**config.mk**
```make
export PLATFORM = ihp-sg13g2
export DESIGN_NAME = tdm_demux4
export DESIGN_NICKNAME = d
export VERILOG_FILES = /design/src/rtl/tdm_demux4.sv
export SDC_FILE = /design/constraint.sdc
export NUM_CORES = 1
export LEC_CHECK = 0
export BUFFER_PORTS_ARGS = -buffer_cell sg13g2_buf_4
export CORE_UTILIZATION = 49
export DETAILED_ROUTE_END_ITERATION = 16
export GPL_TIMING_DRIVEN = 0
export PLACE_DENSITY = 0.75
export SETUP_SLACK_MARGIN = 0.2
export SKIP_LAST_GASP = 1
export SYNTH_ARGS = -nofsm -noshare
export SYNTH_HDL_FRONTEND = slang
export SYNTH_SLANG_ARGS = --single-unit
```
**constraint.sdc**
```tcl
create_clock -name clk -period 1.5 [get_ports clk]
set_clock_uncertainty 0.05 [all_clocks]
set_input_delay 0.075 -clock clk [delete_from_list [all_inputs] [get_ports clk]]
set_output_delay 0.075 -clock clk [all_outputs]
set_load 0.005 [all_outputs]
```
**src/rtl/tdm_demux4.sv**
```systemverilog
// Four-channel TDM receive demultiplexer: aligns on a slot-0 frame marker, collects
// four beats and presents each complete frame as registered parallel words.
module tdm_demux4 #(
  parameter int unsigned W = 8
) (
  input  logic         clk,
  input  logic         rst,
  input  logic [W-1:0] din,
  input  logic         din_valid,
  input  logic         fsync,
  output logic [W-1:0] ch0,
  output logic [W-1:0] ch1,
  output logic [W-1:0] ch2,
  output logic [W-1:0] ch3,
  output logic         frame_valid,
  output logic         locked,
  output logic [1:0]   slot,
  output logic         err
);

  typedef enum logic {HUNT, LOCKED} state_t;

  state_t       state_q, state_d;
  logic [1:0]   slot_q, slot_d;
  logic [W-1:0] sh_q [3];
  logic [W-1:0] sh_d [3];
  logic [W-1:0] ch_q [4];
  logic [W-1:0] ch_d [4];
  logic         fv_q, fv_d;
  logic         err_q, err_d;

  always_ff @(posedge clk or posedge rst) begin
    if (rst) begin
      state_q <= HUNT;
      slot_q  <= '0;
      fv_q    <= 1'b0;
      err_q   <= 1'b0;
      for (int unsigned i = 0; i < 3; i++) sh_q[i] <= '0;
      for (int unsigned i = 0; i < 4; i++) ch_q[i] <= '0;
    end else begin
      state_q <= state_d;
      slot_q  <= slot_d;
      fv_q    <= fv_d;
      err_q   <= err_d;
      sh_q    <= sh_d;
      ch_q    <= ch_d;
    end
  end

  always_comb begin
    state_d = state_q;
    slot_d  = slot_q;
    sh_d    = sh_q;
    ch_d    = ch_q;
    fv_d    = 1'b0;
    err_d   = 1'b0;
    if (din_valid) begin
      unique case (state_q)
        HUNT: begin
          if (fsync) begin
            sh_d[0] = din;
            slot_d  = 2'd1;
            state_d = LOCKED;
          end
        end
        LOCKED: begin
          if (fsync) begin
            // An early marker abandons the partial frame and restarts at slot 0.
            err_d   = (slot_q != 2'd0);
            sh_d[0] = din;
            slot_d  = 2'd1;
          end else if (slot_q == 2'd0) begin
            err_d   = 1'b1;
            slot_d  = 2'd0;
            state_d = HUNT;
          end else if (slot_q == 2'd3) begin
            ch_d[0] = sh_q[0];
            ch_d[1] = sh_q[1];
            ch_d[2] = sh_q[2];
            ch_d[3] = din;
            fv_d    = 1'b1;
            slot_d  = 2'd0;
          end else begin
            sh_d[slot_q] = din;
            slot_d       = slot_q + 2'd1;
          end
        end
        default: state_d = HUNT;
      endcase
    end
  end

  always_comb begin
    ch0         = ch_q[0];
    ch1         = ch_q[1];
    ch2         = ch_q[2];
    ch3         = ch_q[3];
    frame_valid = fv_q;
    err         = err_q;
    locked      = (state_q == LOCKED);
    slot        = slot_q;
  end

endmodule

```
# Word level (Yosys, flattened, before mapping)
# Cells that the tools add are included.
dict set report totals {
  latch_bits 0
  mem_bits_rw 0
  n_memories 0
  input_bits 12
  register_bits 61
  elab_cells 56
  rom_bits 0
  out_inout_bits 37
}
dict set report op_classes {
  bitwise_logic 5
  shift 0
  n_addsub 1
  n_reduce_logical 7
  eq_ne 4
  mul 0
  div 0
  mux 26
  order_cmp 2
}
# cell count
set op_table {}
lappend op_table {{$mux W24} 2}
lappend op_table {{$bwmux W24} 1}
lappend op_table {{$mux W8} 3}
lappend op_table {{$demux W8 S2} 1}
lappend op_table {{$pmux W8 S2} 1}
lappend op_table {{$mux W1} 12}
lappend op_table {{$reduce_and A5 Y1} 2}
lappend op_table {{$mux W2} 4}
lappend op_table {{$ne A3 B3 Y1 const B} 2}
lappend op_table {{$not A1 Y1} 4}
lappend op_table {{$pmux W2 S2} 1}
lappend op_table {{$reduce_and A4 Y1} 1}
lappend op_table {{$ge A3 B3 Y1 const B} 1}
lappend op_table {{$lt A3 B1 Y1 const B} 1}
lappend op_table {{$not A2 Y3} 1}
lappend op_table {{$add A2 B1 Y2 const B} 1}
lappend op_table {{$eq A2 B2 Y1 const B} 1}
lappend op_table {{$logic_not A2 Y1} 1}
lappend op_table {{$ne A2 B2 Y1 const B} 1}
lappend op_table {{$pmux W1 S2} 1}
lappend op_table {{$reduce_and A2 Y1} 1}
lappend op_table {{$reduce_bool A2 Y1} 1}
lappend op_table {{$logic_and A1 B1 Y1} 1}

# Depth between registers and ports, before layout
dict set report depth {
  depth_word 10
  depth_mapped 5
  ltp_nobuf 3
}

# Least setup slack after synthesis
# OpenSTA, ideal clock, no wires.
dict set report synth_timing {
  kind {register -> register}
  from {register slot_q[1] (netlist: slot[1])}
  to {register sh_q[0] (netlist name)}
  path_slack_ps 459
  path_stages_with_launch 4
  required_time_ps 1328
  period_less_slack_ps 1041
  arrival_ps 869
  path_buffers 0
  setup_ps 122
  cell_sequence {dfrbpq_1 -> inv_1 -> nor4_2 -> mux2_1}
}
dict set report synth_between {
  elab_chain_len 6
  elab_cells_between_ends 12
  cone_classes {order compare: 2; eq/ne: 1; mux: 3; bitwise: 3; reduce/logical: 3}
}
# item line
set synth_lines {}
lappend synth_lines {{start: declaration} 24} ;# logic [1:0] slot_q, slot_d;
lappend synth_lines {{start signal: assignment} 42} ;# slot_q <= slot_d;
lappend synth_lines {{$not A2 Y3 (implied by the code)} 84} ;# sh_d[slot_q] = din;
lappend synth_lines {{$ge A3 B3 Y1 (implied by the code) or $lt A3 B1 Y1 (tied branches)} 84}
lappend synth_lines {{$logic_and A1 B1 Y1 (implied by the code)} 84}
lappend synth_lines {{$mux W8 (implied by the code)} 84}
lappend synth_lines {{$demux W8 S2} 84}
lappend synth_lines {{$bwmux W24} 84}
lappend synth_lines {{end signal: assignment} 45} ;# sh_q <= sh_d;
lappend synth_lines {{end: declaration} 25} ;# logic [W-1:0] sh_q [3];
# Parallel ways exist; a longest one is shown, timed or not.
# A chain may end at the register's enable or synchronous reset.

# Worst setup path in the final report
dict set report layout_timing {
  from {register slot_q[1] (netlist: slot[1])}
  to {register ch_q (netlist bit ch2[4])}
}
dict set report layout_between {
  elab_chain_len 3
  elab_cells_between_ends 4
  cone_classes {eq/ne: 1; bitwise: 1; reduce/logical: 2}
}
# item line
set layout_lines {}
lappend layout_lines {{$logic_not A2 Y1} 72} ;# end else if (slot_q == 2'd0) begin
lappend layout_lines {{$not A1 Y1 (no source line)} -}
lappend layout_lines {{$reduce_and A5 Y1 (no source line) *} -}
lappend layout_lines {{end signal: assignment} 46} ;# ch_q <= ch_d;
lappend layout_lines {{end: declaration} 27} ;# logic [W-1:0] ch_q [4];
# Every way passes the cells marked *; elsewhere a longest branch is shown, timed or not.

==> results.ini <==
[synth]
yosysTopAreaCell = dfrbpq_1
synthDistinctLibCells = 18
ys_top_cells_by_area = dfrbpq_1, mux2_1, buf_8, inv_1, o21ai_1
yosysWarnings = 1
ys_ff_latch = 61
syn_inst = 145
yosysSeqAreaShare_pct = 69.29
synth_top_cell_area_share_pct = 69.29
netlist_area_mm2 = 0.004313
syn_nets = 157
syn-mean-instance-area_um2 = 29.74

[worst_setup_path]
cp.buffers_inverters = 4
slowest_delay_ns = 0.25
startpoint_type = flip-flop
critPathArrivalTime_ns = 1.37
crit_fanout = 8
crit_path_start = slot[1]$_DFFE_PP0P_
crit_type = flip-flop to flip-flop
slowest_stage = dfrbpq_1
cp_cell_sequence = inv_1, or3_2, buf_4, buf_8, buf_2, mux2_1
cp_data_required_time_ns = 1.65
worst_path_dominant_cell_family = buffers and inverters
r2r_start = slot[1]$_DFFE_PP0P_
crit_path_end_kind = flip-flop

[detailed_routing]
viasPerCell = 5.843
drt_iter0_markers = 89
totalWireLength_um = 7394
ant_nets = 0
via_count = 1414
wl_metal2_um = 4256
route.detailed.drc = 0
metal3_length_um = 3044
drtPass1Iterations = 4
wl_per_cell_um = 30.55
wl_metal4_um = 94

[cts]
clock_sinks = 61
cts_made_buffers = 17
insertion_delay_ns = 0.32
clockBufferDepth = 2
cts_max_level = 4
clkTransAtPathRegs_ns = 0.03
clock-root-buffer = buf_4
cts_tree = built

[layout]
nNetsFinal = 253
drive_above_1_share_pct = 32.64
fin_cells = 242
antenna_cells = 0
fin_util_pct = 68.00
n_fill_cell = 355
areaGrowthSynthToFinish_pct = 33.19

[timing]
maxSlewViolCount = 0
period_share_pct = 81.05
fmax_mhz = 822.6
period_minus_slack_ns = 1.216
max_slew_margin_pct = 88.65
rsz0062_at_grt = false
worstMarginPinSlew_ns = 0.2845
timing.setup.tns_ns = 0
fanout_violations = 1
setup_viol = 0
hold_viol = 0

[power_and_ir_drop]
total_power_uw = 5558
leakagePower_uw = 0.2238
powerDensity_mw_per_mm2 = 967.5
ir_drop_uv = 4943

[global_routing]
grt_max_degree = 17
gr-usage-all-layers_pct = 6.687
first_global_vias = 1577
grt_antenna_before_repair = 0
grt_pass1_wl_um = 11380
overflow = 0

[placement]
io_buffers = 48
hpwl_um = 5541
place_inst = 208
gp_congestion = 0.5227

[floorplan]
fp.dieW_um = 128.8
die_area_mm2 = 0.01659
ios = 49
n_tap_cell = 0
initial_utilization_pct = 51.05
rows = 24
core_region_area_mm2 = 0.008448
die_h_um = 128.8

[flow_run]
maxCapViolations = 0

[status]
status = complete, but fails checks
violations = max-fanout violations

[worst_hold_path]
hold_path.class = primary input to asynchronous set/reset pin

==> layout make-up <==
type / instances / area (um^2) / share of cell area [%]
buffer: 5 / 92.53 / 1.611
clock buffer: 17 / 391.9 / 6.822
clock inverter: 3 / 16.33 / 0.2843
inverter: 5 / 29.03 / 0.5054
multi-input combinational: 74 / 1205 / 20.97
sequential: 61 / 2990 / 52.05
timing repair buffer: 77 / 1020 / 17.75
==> registers in the layout, indices dropped and copies added (netlist names) <==
name,flops
ch3,8
ch1,8
slot,2
frame_valid,1
ch0,8
ch2,8
locked,1
sh_q,24
err,1
==> cell families after synthesis <==
kind of cell           after synthesis  share of synthesized area, %
AND/OR/NAND/NOR                     12                         2.987
AO/OA/AOI/OAI                        5                         1.052
XOR/XNOR                             1                        0.3366
multiplexers                        56                         23.56
flip-flops                          61                         69.29
buffers and inverters               10                         2.777
==> worst paths after layout <==
path	cells past startpoint	end	slack, ns
max	6	ch2[4]$_DFFE_PP0P_	0.28
min	4	slot[0]$_DFFE_PP0P_	0.19
max reg2reg	6	ch2[4]$_DFFE_PP0P_	0.28
min reg2reg	1	ch2[6]$_DFFE_PP0P_	0.27
max in group asynchronous	5	ch3[4]$_DFFE_PP0P_	0.88
min in group clk	1	ch2[6]$_DFFE_PP0P_	0.27
==> worst register-to-register path: stages (launching register included) <==
cell	delay [ns]
dfrbpq_1	0.25
inv_1	0.09
or3_2	0.19
buf_4	0.11
buf_8	0.09
buf_2	0.14
mux2_1	0.17
==> synthesized netlist by cell type, drive strengths merged <==
| master | count |
|---|---|
| nor3 | 1 |
| mux2 | 56 |
| inv | 5 |
| nand2b | 2 |
| and2 | 1 |
| nor4 | 1 |
| nor2 | 2 |
| or3 | 1 |
| dfrbpq | 61 |
| nor2b | 1 |
| nand2 | 3 |
| xnor2 | 1 |
| buf | 5 |
| o21ai | 3 |
| a21oi | 2 |
==> stage by stage <==
step / instance area, um^2 / hold WS (ns) / worst slack, ns
floorplan: 4315 / 0.1433 / 0.4592
global placement: 5011 / 0.2274 / 0.2410
detailed placement: 5120 / 0.2314 / 0.1921
CTS: 5697 / 0.1955 / 0.2070
global route: 5744 / 0.2101 / 0.2207
finish: 5744 / 0.1882 / 0.2843
==> layer usage <==
layer	up-vias	GRT usage (%)	part of all wire, %
Metal1	751	-	-
Metal5	-	0	0
Metal3	15	9.615	41
Metal4	0	0	1.3
Metal2	648	18.16	58
==> what timing repair did <==
action / CTS / global route
endpoints found under the hold margin: 36 / 0
hold buffers: 10 / 0
pin swaps: 1 / 2
endpoints found under the setup margin: 16 / 10
resized for setup: 3 / 1
setup buffers: 0 / 4
==> report_power, final <==
part	switching, uW	internal, uW	total [uW]
combinational	274	720	994
clock	442	807	1250
sequential	238	3080	3320
total	953	4600	5560
==> placed cells by master (no fill, tap or decap), drive strengths merged, types with 2 or more instances in the layout <==
cell	instances
buf	89
inv	8
nor2	2
nand2b	2
o21ai	3
dlygate4sd3	10
a21oi	2
mux2	56
nand2	3
dfrbpq	61
Note: power is estimated with default switching activity, not from simulation.
